**src/rtl/booth8_pkg.sv**
```systemverilog
// Shared definitions for the radix-8 Booth multiplier family.
//   - state_e     : controller states (IDLE, RUN, DONE)
//   - sel_e       : one-hot multiple select {ZERO, X1, X2, X3, X4}
//   - digit_sel_t : select plus negate flag for one recoded digit
//   - booth8_decode() : maps a 4-bit recoding window to a digit_sel_t
package booth8_pkg;

    localparam int unsigned N_DIGITS   = 11; // 33-bit sign-extended multiplier / 3
    localparam int unsigned DIGIT_BITS = 4;  // window b[3i+2:3i-1]
    localparam int unsigned CNT_W      = 4;

    typedef enum logic [1:0] {IDLE, RUN, DONE} state_e;

    typedef enum logic [4:0] {
        ZERO = 5'b00001,
        X1   = 5'b00010,
        X2   = 5'b00100,
        X3   = 5'b01000,
        X4   = 5'b10000
    } sel_e;

    typedef struct packed {
        sel_e sel;
        logic neg;
    } digit_sel_t;

    // d = -4*r[3] + 2*r[2] + r[1] + r[0]
    function automatic digit_sel_t booth8_decode(input logic [DIGIT_BITS-1:0] r);
        logic [2:0] pos;
        logic [2:0] mag;
        digit_sel_t ds;
        pos = {1'b0, r[2], 1'b0} + {2'b00, r[1]} + {2'b00, r[0]};
        // With r[3] set the digit is pos-4, so its magnitude is 4-pos.
        mag = r[3] ? (3'd4 - pos) : pos;
        ds.neg = r[3] && (pos != 3'd4);
        case (mag)
            3'd0:    ds.sel = ZERO;
            3'd1:    ds.sel = X1;
            3'd2:    ds.sel = X2;
            3'd3:    ds.sel = X3;
            default: ds.sel = X4;
        endcase
        return ds;
    endfunction

endpackage

```
**src/rtl/booth8_digit_select.sv**
```systemverilog
// Combinational radix-8 Booth partial-product selector.
// Ports:
//   bits [3:0] : recoding window b[3i+2:3i-1]
//   m1..m4     : registered multiples A, 2A, 3A, 4A (64-bit, sign-extended)
//   pp         : signed partial product for this digit, not yet shifted
module booth8_digit_select
    import booth8_pkg::*;
(
    input  logic [DIGIT_BITS-1:0] bits,
    input  logic [63:0]           m1,
    input  logic [63:0]           m2,
    input  logic [63:0]           m3,
    input  logic [63:0]           m4,
    output logic [63:0]           pp
);

    digit_sel_t ds;
    logic [63:0] mag;

    always_comb begin
        ds  = booth8_decode(bits);
        mag = '0;
        unique case (ds.sel)
            ZERO:    mag = '0;
            X1:      mag = m1;
            X2:      mag = m2;
            X3:      mag = m3;
            X4:      mag = m4;
            default: mag = '0;
        endcase
        pp = ds.neg ? (64'd0 - mag) : mag;
    end

endmodule

```
**src/rtl/booth8_seq_mul.sv**
```systemverilog
// Sequential signed 32x32 radix-8 Booth multiplier, one digit per cycle.
// Ports:
//   clk, rst_n           : clock, synchronous active-low reset
//   in_valid / in_ready  : operand handshake (a, tri_a = 3a, b)
//   out_valid / out_ready: product handshake
//   product              : signed 64-bit a*b
// Optional build macro BOOTH8_APPROX_TRUNC_EN: skip the APPROX_DIGITS low digits,
// giving a*(b - b_low) with APPROX_DIGITS fewer cycles of latency.
module booth8_seq_mul
    import booth8_pkg::*;
#(
    parameter int unsigned APPROX_DIGITS = 2
) (
    input  logic        clk,
    input  logic        rst_n,
    input  logic        in_valid,
    output logic        in_ready,
    input  logic [31:0] a,
    input  logic [33:0] tri_a,
    input  logic [31:0] b,
    output logic        out_valid,
    input  logic        out_ready,
    output logic [63:0] product
);

`ifdef BOOTH8_APPROX_TRUNC_EN
    localparam int unsigned FIRST = APPROX_DIGITS;
`else
    // Exact build: every digit is accumulated, APPROX_DIGITS has no effect.
    localparam int unsigned FIRST = APPROX_DIGITS * 0;
`endif

    localparam logic [CNT_W-1:0] CNT_FIRST = CNT_W'(FIRST);
    localparam logic [CNT_W-1:0] CNT_LAST  = CNT_W'(N_DIGITS - 1);

    state_e           state;
    logic [63:0]      m1, m2, m3, m4;
    logic [33:0]      b_ext;
    logic [63:0]      acc;
    logic [CNT_W-1:0] cnt;

    logic [5:0]            shamt;
    logic [DIGIT_BITS-1:0] window;
    logic [63:0]           pp;
    logic [63:0]           acc_next;

    assign in_ready = (state == IDLE);

    // Digit i sits at bit 3i of b_ext, which is also its weight 8^i.
    assign shamt    = {2'b00, cnt} * 6'd3;
    assign window   = b_ext[shamt +: DIGIT_BITS];
    assign acc_next = acc + (pp << shamt);

    booth8_digit_select u_sel (
        .bits (window),
        .m1   (m1),
        .m2   (m2),
        .m3   (m3),
        .m4   (m4),
        .pp   (pp)
    );

    always_ff @(posedge clk) begin
        if (!rst_n) begin
            state     <= IDLE;
            out_valid <= 1'b0;
            product   <= '0;
            acc       <= '0;
            cnt       <= '0;
            m1        <= '0;
            m2        <= '0;
            m3        <= '0;
            m4        <= '0;
            b_ext     <= '0;
        end else begin
            unique case (state)
                IDLE: begin
                    if (in_valid) begin
                        m1    <= {{32{a[31]}}, a};
                        m2    <= {{31{a[31]}}, a, 1'b0};
                        m3    <= {{30{tri_a[33]}}, tri_a};
                        m4    <= {{30{a[31]}}, a, 2'b00};
                        b_ext <= {b[31], b, 1'b0};
                        acc   <= '0;
                        cnt   <= CNT_FIRST;
                        state <= RUN;
                    end
                end
                RUN: begin
                    acc <= acc_next;
                    cnt <= cnt + 1'b1;
                    if (cnt == CNT_LAST) begin
                        product   <= acc_next;
                        out_valid <= 1'b1;
                        state     <= DONE;
                    end
                end
                DONE: begin
                    if (out_ready) begin
                        out_valid <= 1'b0;
                        state     <= IDLE;
                    end
                end
                default: state <= IDLE;
            endcase
        end
    end

endmodule

```
**config.mk**
```make
export PLATFORM = asap7
export DESIGN_NAME = booth8_seq_mul
export DESIGN_NICKNAME = d
export VERILOG_FILES = /design/src/rtl/booth8_pkg.sv /design/src/rtl/booth8_digit_select.sv /design/src/rtl/booth8_seq_mul.sv
export SDC_FILE = /design/constraint.sdc
export NUM_CORES = 1
export LEC_CHECK = 0
export BUFFER_PORTS_ARGS = -buffer_cell BUFx2_ASAP7_75t_R
export CAP_MARGIN = 20
export CORE_MARGIN = 2
export CORE_UTILIZATION = 30
export CORNER = TC
export DETAILED_ROUTE_END_ITERATION = 10
export PLACE_DENSITY = 0.46
export SKIP_CTS_REPAIR_TIMING = 1
export SLEW_MARGIN = 10
export SYNTH_ARGS = -nofsm -noshare
export SYNTH_HDL_FRONTEND = slang
export SYNTH_SLANG_ARGS = --single-unit
```
**constraint.sdc**
```tcl
# times in ps, capacitances in fF
create_clock -name clk -period 2010 [get_ports clk]
set_input_delay 100.5 -clock clk [delete_from_list [all_inputs] [get_ports clk]]
set_output_delay 100.5 -clock clk [all_outputs]
set_load 1 [all_outputs]
```
==> out/results.env, run 1 <==
FINALWIRELENGTH_MICRONS=10400
CRITICAL_PATH_ARRIVAL_PS=1657
GRT_USE_TOTAL_PCT=8.34
MIN_PATH_TYPE='input pin to flop'
POWER.TOTAL_mW=1.03
PEAK_FANOUT_ALONG_THE_CRITICAL_PATH=82
POWER_DENSITY_nW_PER_UM2=2910
CPMAXSTAGEDELAYCELL='DFFHQNx2_ASAP7_75t_R'
CLK_PATH_BUF_DEPTH=3
UNIQUE_CELL_TYPE_COUNT_IN_THE_YOSYS_NETLIST=54
RELSLEWSLACK_PCT=27.1
MIN_PERIOD_OVER_PERIOD_PCT=78.1
SYN-CELL-AREA_SQ_UM=342
ASYNCSETRESETFLOPFRACSYNTH_PCT=0
PORT_BUFFER_COUNT=167
NUMBER_OF_CTS_INSERTED_BUFFERS=16
CTSHTREEMAXLEVEL=1
DIE_AREA_SQ_UM=1430
RUN_STATUS='completed'
AVGVIACOUNTPERCELL=8.61
DIE_Y_MICRONS=37.8
NNETSFINAL=2950
WORST-SLEW-PIN-TRANSITION_PS=233
YOSYS_WARNINGS=1
SYNTH.TOP_CELLS.BY_COUNT='OA211x2_ASAP7_75t_R, DFFHQNx1_ASAP7_75t_R, OA21x2_ASAP7_75t_R, INVx1_ASAP7_75t_R, OR2x2_ASAP7_75t_R'
ROW_COUNT=124
MAX_STAGE_DELAY_PS=114
POST_SYNTH_INST_COUNT=2845
SYN-NUM-NETS=2948
SYNTH-SEQ-AREA-SHARE_PCT=19.9
REPORT.FINAL.HOLD_VIOL_COUNT=0
TOTAL_NUMBER_OF_VIAS=27300
SETUP_CRIT_PATH_KIND='flop to flop'
ROUTE.DETAILED.WL_PER_INST_MICRONS=3.29
PLACEABLECOREAREA_SQ_UM=1130
IO_PINS=168
POST-DP-HPWL_MICRONS=8040
CLOCK_LATENCY_ON_THE_WORST_SKEW_PAIR_PS=90
ROOT_BUFFER='BUFx8_ASAP7_75t_R'
TIMING.CLOCK.SKEW_PS=9.04
DRIVE_ABOVE_1_SHARE_PCT=46.8
LEAKAGE_nW=324
DRCVIOLATIONCOUNT=0
TRITONCTS='built'
RSZ0062_AT_GRT='false'
GRT_PASS1_VIAS=24200
SYNTH.TOP_CELL.AREA_SHARE_PCT=19.9
CAP_VIOL_MAX_COUNT=0
PLACE_CONGESTION=0.607
GR-TOTAL-OVERFLOW=0
SYN-MEAN-INSTANCE-AREA_SQ_UM=0.120
X_DIMENSION_OF_THE_DIE_MICRONS=37.8
NUM_ANTENNA_CELLS=0
PATH_COMMON_CELL='OR4x1_ASAP7_75t_R'
MOST_COMMON_CELL_IN_THE_NETLIST='OA211x2_ASAP7_75t_R'
SETUP.WORST_PATH.START='cnt[1]'
GRT_START_MAX_NET_PINS=86
SYN_TO_FINAL_GROWTH_PCT=3.76
NUMBER_OF_MAX_SLEW_VIOLATIONS_IN_THE_FINAL_REPORT=0
FIRST_PASS_GRT_WIRE_LENGTH_MICRONS=15000
DETAIL-ROUTE-ANTENNA-NETS=0
FLOORPLAN.INITIALDENSITY_PCT=30.3
DRT-PASS1-ITER-COUNT=4
MIN-DELAY-START='out_ready'
PERIOD_MINUS_SLACK_PS=1570
CRITPATHREQUIREDTIME_PS=2096
FINAL.FILL_COUNT=5327
SYNTH_FLOP_CELL='DFFHQNx1_ASAP7_75t_R'
FINAL.SETUP.TNS_PS=0
SYNTH.LARGEST_AREA_CELL='DFFHQNx1_ASAP7_75t_R'
SETUP_VIOLATIONS=0
MAX_FREQ_GHz=0.637
CRIT_START_CATEGORY='flop'
SYNTH.TOP_CELLS.BY_AREA='DFFHQNx1_ASAP7_75t_R, OA211x2_ASAP7_75t_R, OA21x2_ASAP7_75t_R'
CTS.SINKS=233
DRT-INITIAL-DRC-COUNT=569
CRITICAL_PATH.REG2REG.STARTPOINT='cnt[1]'
CLK_PIN_SLEW_PS=16
WORST_SETUP_PATH_END_KIND='flop'
VDD_DROP_MAX_mV=0.805
NUMBER_OF_FLIP_FLOPS_AND_LATCHES_IN_THE_SYNTHESIZED_NETLIST=233
## cell families after synthesis
| group | Yosys count | synth area share, % |
|---|---|---|
| xor gates and xnor gates | 161 | 7.59 |
| DFF | 233 | 19.9 |
| AOI/OAI and AO/OA | 962 | 35.0 |
| adders and majority gates | 48 | 1.86 |
| buffers and inverters | 417 | 7.99 |
| and+or+nand+nor | 1024 | 27.7 |
## worst max-delay path: cells and delay by family (launching register included)
| kind | cells | cell delay (ps) |
|---|---|---|
| AOI/OAI and AO/OA | 14 | 558 |
| and+or+nand+nor | 11 | 546 |
| xor gates and xnor gates | 2 | 150 |
| buffers and inverters | 2 | 144 |
| DFF | 1 | 114 |
## layer usage
metal	global-route usage [%]	wire [microns]	vias to the layer above
M5	1.51	301	2
M3	16.9	4970	1393
M6	0	0	0
M4	1.94	796	160
M7	0	0	-
M2	19.9	4350	15400
M1	-	-	10300
## path summary, 6_finish.rpt
kind         slack [ps]  cells after the start  endpoint
min                  39                      3  state[1]
max reg2reg         440                     29   acc[60]
max                 440                     29   acc[60]
min reg2reg          54                      1   acc[48]
## metrics by stage
step	setup WS [ps]	util, %	area (sq um)	std cells	hold slack, ps
finish	440	31.4	355	3168	39.3
global route	400	31.4	355	3168	31.7
CTS	460	31.4	354	3167	29.3
detailed placement	464	30.8	347	3139	52.8
global placement	479	30.8	347	3139	52.8
floorplan	883	-	342	2845	50.8
## sequential cells by signal, summed over array words and instances, names as in the netlist
signal,count
acc,64
product,64
m3,34
b_ext,32
m4,32
cnt,4
state,2
out_valid,1
## layout by cell type (no fill, tap or decap), types with 52 or more instances in the layout
master                netlist  layout
XNOR2x2_ASAP7_75t_R       134     134
OA21x2_ASAP7_75t_R        211     211
OR4x1_ASAP7_75t_R          72      72
OA211x2_ASAP7_75t_R       241     241
AND2x2_ASAP7_75t_R        146     146
INVx1_ASAP7_75t_R         208     208
OR2x2_ASAP7_75t_R         204     204
OAI21x1_ASAP7_75t_R        52      52
AOI21x1_ASAP7_75t_R        57      57
DFFHQNx1_ASAP7_75t_R      233     231
AND3x1_ASAP7_75t_R        140     140
NAND2x1_ASAP7_75t_R       160     160
OR3x1_ASAP7_75t_R         147     147
AO21x1_ASAP7_75t_R        128     128
BUFx2_ASAP7_75t_R         151     167
NOR2x1_ASAP7_75t_R         72      72
## layout make-up
type / count / area [sq um] / area share [%]
multi-input combinational: 2195 / 246 / 69.5
sequential: 233 / 68.0 / 19.2
timing repair buffer: 190 / 14.7 / 4.14
inverter: 211 / 9.32 / 2.63
tap: 311 / 9.07 / 2.56
clock buffer: 24 / 6.52 / 1.84
clock inverter: 4 / 0.539 / 0.152
## power by group
group	switching, mW	total, mW	internal (mW)
combinational	0.385	0.729	0.344
sequential	0.0171	0.178	0.161
clock	0.0540	0.123	0.0689
total	0.456	1.03	0.574
(Power assumes the default switching activity.)
==> run 2: changes to the inputs <==
==> constraint.sdc (replaced) <==
# times in ps, capacitances in fF
create_clock -name clk -period 1615 [get_ports clk]
set_input_delay 80.75 -clock clk [delete_from_list [all_inputs] [get_ports clk]]
set_output_delay 80.75 -clock clk [all_outputs]
set_load 1 [all_outputs]
==> out/results.env, run 2 (synthesis gave the netlist of run 1 again) <==
FINAL_CELLS=3178  # was 3,168
CAP_VIOL_MAX_COUNT=0  # unchanged
TRITONCTS='built'  # unchanged
RELSLEWSLACK_PCT=12.2  # was 27.1%
DRCVIOLATIONCOUNT=0  # unchanged
ROUTEDLENGTHM2_MICRONS=4420  # was 4350 microns
FINAL.SETUP.TNS_PS=0  # unchanged
SYN_TO_FINAL_GROWTH_PCT=4.06  # was 3.76%
REPORT.FINAL.HOLD_VIOL_COUNT=0  # unchanged
CPMAXSTAGEDELAYCELL='DFFHQNx2_ASAP7_75t_R'  # unchanged
DP_WORST_SETUP_SLACK_PS=200  # was 464 ps
X_DIMENSION_OF_THE_DIE_MICRONS=37.8  # unchanged
PATH_COMMON_CELL='OR4x1_ASAP7_75t_R'  # unchanged
LEAKAGE_nW=325  # was 324 nW
NUMBER_OF_MAX_SLEW_VIOLATIONS_IN_THE_FINAL_REPORT=0  # unchanged
GR_M2_DEMAND_RESOURCE_PCT=20.2  # was 19.9%
POST-DP-HPWL_MICRONS=8170  # was 8040 microns
NUM_ANTENNA_CELLS=0  # unchanged
PLACE_CONGESTION=0.600  # was 0.607
DRT-PASS1-ITER-COUNT=5  # was 4
SETUP_CRIT_PATH_KIND='flop to flop'  # unchanged
AVGVIACOUNTPERCELL=8.76  # was 8.61
DPL.CELL_COUNT=3148  # was 3,139
NUMBER_OF_CTS_INSERTED_BUFFERS=17  # was 16
IO_PINS=168  # unchanged
TOTAL_NUMBER_OF_VIAS=27800  # was 27,300
DIE_AREA_SQ_UM=1430  # unchanged
ROW_COUNT=124  # unchanged
CTS.SINKS=233  # unchanged
PORT_BUFFER_COUNT=167  # unchanged
CTSHTREEMAXLEVEL=1  # unchanged
CRITPATHREQUIREDTIME_PS=1698  # was 2096 ps
DR_WL_M3_MICRONS=5020  # was 4970 microns
FINALWIRELENGTH_MICRONS=10500  # was 10,400 microns
FLOORPLAN.INITIALDENSITY_PCT=30.3  # unchanged
NNETSFINAL=2960  # was 2,950
TIMING.CLOCK.SKEW_PS=9.84  # was 9.04 ps
POWER_DENSITY_nW_PER_UM2=3610  # was 2910 nW/um^2
REG_TOP3='acc (64), product (64), m3 (34)'  # unchanged
MIN_PATH_TYPE='input pin to flop'  # unchanged
DR_WL_M4_MICRONS=779  # was 796 microns
ROUTE.DETAILED.WL_PER_INST_MICRONS=3.32  # was 3.29 microns
FIRST_PASS_GRT_WIRE_LENGTH_MICRONS=15100  # was 15,000 microns
GRT-BUSIEST-LAYER='M2'  # unchanged
WORST_SETUP_PATH_END_KIND='flop'  # unchanged
MIN_PERIOD_OVER_PERIOD_PCT=90.0  # was 78.1%
LAYOUT_COMMONEST_CELL='OA211x2_ASAP7_75t_R'  # unchanged
SETUP_VIOLATIONS=0  # unchanged
DRIVE_ABOVE_1_SHARE_PCT=46.9  # was 46.8%
MAX_STAGE_DELAY_PS=109  # was 114 ps
ROOT_BUFFER='BUFx8_ASAP7_75t_R'  # unchanged
RSZ0062_AT_GRT='false'  # unchanged
POWER.TOTAL_mW=1.28  # was 1.03 mW
WORST-SLEW-PIN-TRANSITION_PS=281  # was 233 ps
CLOCK_LATENCY_ON_THE_WORST_SKEW_PAIR_PS=93  # was 90 ps
M4_USAGE_PCT=1.73  # was 1.94%
CRIT_START_CATEGORY='flop'  # unchanged
GRT_PASS1_VIAS=23900  # was 24,200
PLACEABLECOREAREA_SQ_UM=1130  # unchanged
SETUP_SLACK_PS=161  # was 440 ps
GRT_START_MAX_NET_PINS=91  # was 86
MAX_FREQ_GHz=0.688  # was 0.637 GHz
WORSTPATHBUFFERINVERTERCOUNT=2  # unchanged
DIE_Y_MICRONS=37.8  # unchanged
CLK_PATH_BUF_DEPTH=3  # unchanged
VDD_DROP_MAX_mV=1.27  # was 0.805 mV
DETAIL-ROUTE-ANTENNA-NETS=0  # unchanged
DRT-INITIAL-DRC-COUNT=634  # was 569
PEAK_FANOUT_ALONG_THE_CRITICAL_PATH=42  # was 82
FINAL_CELL_MIX='OA211x2_ASAP7_75t_R, DFFHQNx1_ASAP7_75t_R, OA21x2_ASAP7_75t_R, INVx1_ASAP7_75t_R, OR2x2_ASAP7_75t_R'  # unchanged
CRITPATHTOPFAMILY='simple AND/OR/NAND/NOR gates'  # was compound AO/OA/AOI/OAI gates
RUN_STATUS='completed'  # unchanged
FINAL_UTIL_PCT=31.5  # was 31.4%
GR-TOTAL-OVERFLOW=0  # unchanged
USE_M3_PCT=17.0  # was 16.9%
CRITICAL_PATH_ARRIVAL_PS=1536  # was 1657 ps
GRT_USE_TOTAL_PCT=8.40  # was 8.34%
CLK_PIN_SLEW_PS=16  # about the same
PERIOD_MINUS_SLACK_PS=1454  # was 1570 ps
run 2: changes by cell type in the layout (fill, tap and decap cells not counted), sizes merged:
| cell | change |
|---|---|
| INV | +1 |
| CKINVDC | +2 |
| BUF | +7 |
run 2: per-stage QoR:
step                hold slack [ps]  cell area, sq um
floorplan                      50.8               342
global placement               52.5               348
detailed placement             53.1               348
CTS                            10.4               355
global route                   11.0               356
finish                         17.8               356
run 2: power by group:
| group | internal (mW) | total (mW) | switching, mW |
|---|---|---|---|
| clock network | 0.0793 | 0.151 | 0.0713 |
| registers | 0.200 | 0.222 | 0.0211 |
| logic | 0.429 | 0.912 | 0.484 |
| total | 0.708 | 1.28 | 0.576 |
run 2: layer usage:
| layer | vias to the layer above | part of all wire [%] |
|---|---|---|
| M2 | 15700 | 42 |
| M4 | 202 | 7.4 |
| M1 | 10300 | - |
| M6 | 0 | 0 |
| M5 | 0 | 3.0 |
| M3 | 1579 | 48 |
| M7 | - | 0 |
run 2: cell type report:
type                    count  area (sq um)
well taps                 311          9.07
inverters                 211          9.32
fillers                  5388           773
multi-input cells        2195           246
clock inverters             7          1.37
clock buffers              22          5.88
flip-flops and latches    233          68.0
repair buffers            199          15.5
run 2: worst min-delay path, stage by stage:
cell                 delay (ps)
BUFx2_ASAP7_75t_R            16
OR3x1_ASAP7_75t_R            18
AOI21x1_ASAP7_75t_R           9
run 2: worst paths after layout:
| check | start | to | slack (ps) | cells after the start |
|---|---|---|---|---|
| max | cnt[1] | acc[60] | 161 | 29 |
| min | out_ready | state[1] | 18 | 3 |
| max reg2reg | cnt[1] | acc[60] | 161 | 29 |
| min reg2reg | acc[55] | acc[55] | 54 | 1 |
==> run 3: changes to the inputs <==
--- a/config.mk
+++ b/config.mk
@@ -8,11 +8,12 @@
 export BUFFER_PORTS_ARGS = -buffer_cell BUFx2_ASAP7_75t_R
 export CAP_MARGIN = 20
 export CORE_MARGIN = 2
-export CORE_UTILIZATION = 30
+export CORE_UTILIZATION = 63
 export CORNER = TC
 export DETAILED_ROUTE_END_ITERATION = 10
-export PLACE_DENSITY = 0.46
+export PLACE_DENSITY = 0.83
 export SKIP_CTS_REPAIR_TIMING = 1
+export SKIP_LAST_GASP = 1
 export SLEW_MARGIN = 10
 export SYNTH_ARGS = -nofsm -noshare
 export SYNTH_HDL_FRONTEND = slang
==> constraint.sdc (replaced) <==
# times in ps, capacitances in fF
create_clock -name clk -period 1615 [get_ports clk]
set_input_delay 323 -clock clk [delete_from_list [all_inputs] [get_ports clk]]
set_output_delay 323 -clock clk [all_outputs]
set_load 1 [all_outputs]
==> out/results.env, run 3 (synthesis gave the netlist of run 1 again) <==
FLOORPLAN.INITIALDENSITY_PCT=64.1  # was 30.3%
DP_WORST_SETUP_SLACK_PS=163  # was 200 ps
CLOCK_LATENCY_ON_THE_WORST_SKEW_PAIR_PS=90  # was 93 ps
ROW_COUNT=85  # was 124
SETUP_SLACK_PS=128  # was 161 ps
SETUP_VIOLATIONS=0  # unchanged
CRIT_START_CATEGORY='flop'  # unchanged
PATH_COMMON_CELL='OR4x1_ASAP7_75t_R'  # unchanged
CRITPATHREQUIREDTIME_PS=1696  # was 1698 ps
RUN_STATUS='completed'  # unchanged
PLACEABLECOREAREA_SQ_UM=533  # was 1130 sq um
GRT_START_MAX_NET_PINS=106  # was 91
GRT_USE_TOTAL_PCT=13.1  # was 8.40%
NNETSFINAL=2950  # was 2,960
PEAK_FANOUT_ALONG_THE_CRITICAL_PATH=58  # was 42
AVGVIACOUNTPERCELL=9.26  # was 8.76
DRT-PASS1-ITER-COUNT=5  # unchanged
SYN_TO_FINAL_GROWTH_PCT=2.19  # was 4.06%
GR-TOTAL-OVERFLOW=0  # unchanged
CAP_VIOL_MAX_COUNT=0  # unchanged
POWER_DENSITY_nW_PER_UM2=3600  # was 3610 nW/um^2
RSZ0062_AT_GRT='false'  # unchanged
LAYOUT_COMMONEST_CELL='OA211x2_ASAP7_75t_R'  # unchanged
ROOT_BUFFER='BUFx8_ASAP7_75t_R'  # unchanged
FINALWIRELENGTH_MICRONS=8590  # was 10,500 microns
NUM_ANTENNA_CELLS=0  # unchanged
MAX_FREQ_GHz=0.672  # was 0.688 GHz
MIN_PATH_TYPE='flop to flop'  # was input pin to flop
SW_PWR_uW=550  # was 576 uW
MULTIINPUTGATEAREA_SQ_UM=246  # unchanged
MAX_STAGE_DELAY_PS=119  # was 109 ps
POST-DP-HPWL_MICRONS=6570  # was 8170 microns
X_DIMENSION_OF_THE_DIE_MICRONS=27.3  # was 37.8 microns
IO_PINS=168  # unchanged
CTS.SINKS=233  # unchanged
NUMBER_OF_CTS_INSERTED_BUFFERS=15  # was 17
PERIOD_MINUS_SLACK_PS=1487  # was 1454 ps
CRITICAL_PATH_ARRIVAL_PS=1568  # was 1536 ps
GRT_PASS1_VIAS=24300  # was 23,900
NUMBER_OF_MAX_SLEW_VIOLATIONS_IN_THE_FINAL_REPORT=0  # unchanged
SW_FRAC_OF_TOTAL_PCT=43.8  # was 44.8%
DRIVE_ABOVE_1_SHARE_PCT=46.7  # was 46.9%
RELSLEWSLACK_PCT=15.7  # was 12.2%
FINAL.FILL_COUNT=2785  # was 5,388
SHARE_CLK_OF_TOTAL_POWER_PCT=11.1  # was 11.7%
DRCVIOLATIONCOUNT=0  # unchanged
CLK_PATH_BUF_DEPTH=3  # unchanged
DIE_Y_MICRONS=27.3  # was 37.8 microns
REPORT.FINAL.HOLD_VIOL_COUNT=0  # unchanged
AREA.SEQUENTIAL_SQ_UM=68.0  # unchanged
FIRST_PASS_GRT_WIRE_LENGTH_MICRONS=12900  # was 15,100 microns
INTPOWER_uW=705  # was 708 uW
DIE_AREA_SQ_UM=745  # was 1430 sq um
FINAL_CELL_MIX='OA211x2_ASAP7_75t_R, DFFHQNx1_ASAP7_75t_R, OA21x2_ASAP7_75t_R, INVx1_ASAP7_75t_R, OR2x2_ASAP7_75t_R'  # unchanged
PORT_BUFFER_COUNT=167  # unchanged
WORST_SETUP_PATH_END_KIND='flop'  # unchanged
REG_TOP3='acc (64), product (64), m3 (34)'  # unchanged
MIN_PERIOD_OVER_PERIOD_PCT=92.1  # was 90.0%
LEAKAGE_nW=322  # was 325 nW
CPMAXSTAGEDELAYCELL='DFFHQNx2_ASAP7_75t_R'  # unchanged
FINAL.SETUP.TNS_PS=0  # unchanged
VDD_DROP_MAX_mV=1.55  # was 1.27 mV
PLACE_CONGESTION=0.660  # was 0.600
POWER.COMBINATIONAL.FRACTION_PCT=71.2  # was 71.0%
DRT-INITIAL-DRC-COUNT=903  # was 634
ROUTE.DETAILED.WL_PER_INST_MICRONS=2.84  # was 3.32 microns
WORST-SLEW-PIN-TRANSITION_PS=270  # was 281 ps
CLK_PIN_SLEW_PS=17  # was 16 ps
CTSHTREEMAXLEVEL=1  # unchanged
SETUP_CRIT_PATH_KIND='flop to flop'  # unchanged
DETAIL-ROUTE-ANTENNA-NETS=0  # unchanged
TOTAL_NUMBER_OF_VIAS=28000  # was 27,800
POWER.SHARE.SEQUENTIAL_PCT=17.6  # was 17.3%
TRITONCTS='built'  # unchanged
TIMING.CLOCK.SKEW_PS=10.8  # was 9.84 ps
-- run 3: metal layers --
metal	track usage, %	share of wire [%]	vias to the layer above	wire (microns)
M1	-	-	10300	-
M2	29.4	33	14900	2870
M3	27.7	49	2507	4240
M4	2.92	13	276	1120
M5	3.20	4.1	6	355
M6	0.0415	0.082	2	7
M7	0.0906	0.070	-	6
-- run 3: area by class of cell --
| type | instances | area share (%) |
|---|---|---|
| multi-input cells | 2195 | 70.6 |
| flip-flops and latches | 233 | 19.5 |
| repair buffers | 191 | 4.13 |
| inverters | 211 | 2.67 |
| clock buffers | 23 | 1.72 |
| well taps | 170 | 1.42 |
| clock inverters | 1 | 0.0209 |
-- run 3: worst paths after layout --
check / from / to / slack [ps] / depth (start not counted)
setup reg to reg: cnt[0] / acc[60] / 128 / 27
hold / removal: acc[55] / acc[55] / 53 / 1
setup / recovery: cnt[0] / acc[60] / 128 / 27
hold reg to reg: acc[55] / acc[55] / 53 / 1
-- run 3: power groups by stage --
stage / logic, mW / registers (mW) / clock network [mW]
final: 0.895 / 0.221 / 0.140
after global routing: 0.919 / 0.222 / 0.146
after CTS: 0.882 / 0.221 / 0.141
after detailed placement: 0.879 / 0.227 / 0
after global placement: 0.869 / 0.226 / 0
after floorplan: 0.792 / 0.223 / 0
-- run 3: worst max-delay path, delay by kind of cell, from the launching register on --
kind / cells / cell delay [ps]
and+or+nand+nor: 12 / 638
AOI/OAI and AO/OA: 12 / 452
xor gates and xnor gates: 2 / 147
DFF: 1 / 119
buffers and inverters: 1 / 89
-- run 3: through the flow --
step | hold slack (ps) | power (mW) | cells | util [%] | area [sq um]
after global routing | 55.5 | 1.29 | 3024 | 65.5 | 349
after global placement | 52.4 | 1.10 | 2999 | 64.4 | 343
after detailed placement | 53.2 | 1.11 | 3000 | 64.4 | 343
after floorplan | 50.8 | 1.01 | 2845 | - | 342
final | 52.9 | 1.26 | 3024 | 65.5 | 349
after CTS | 53.2 | 1.24 | 3024 | 65.5 | 349
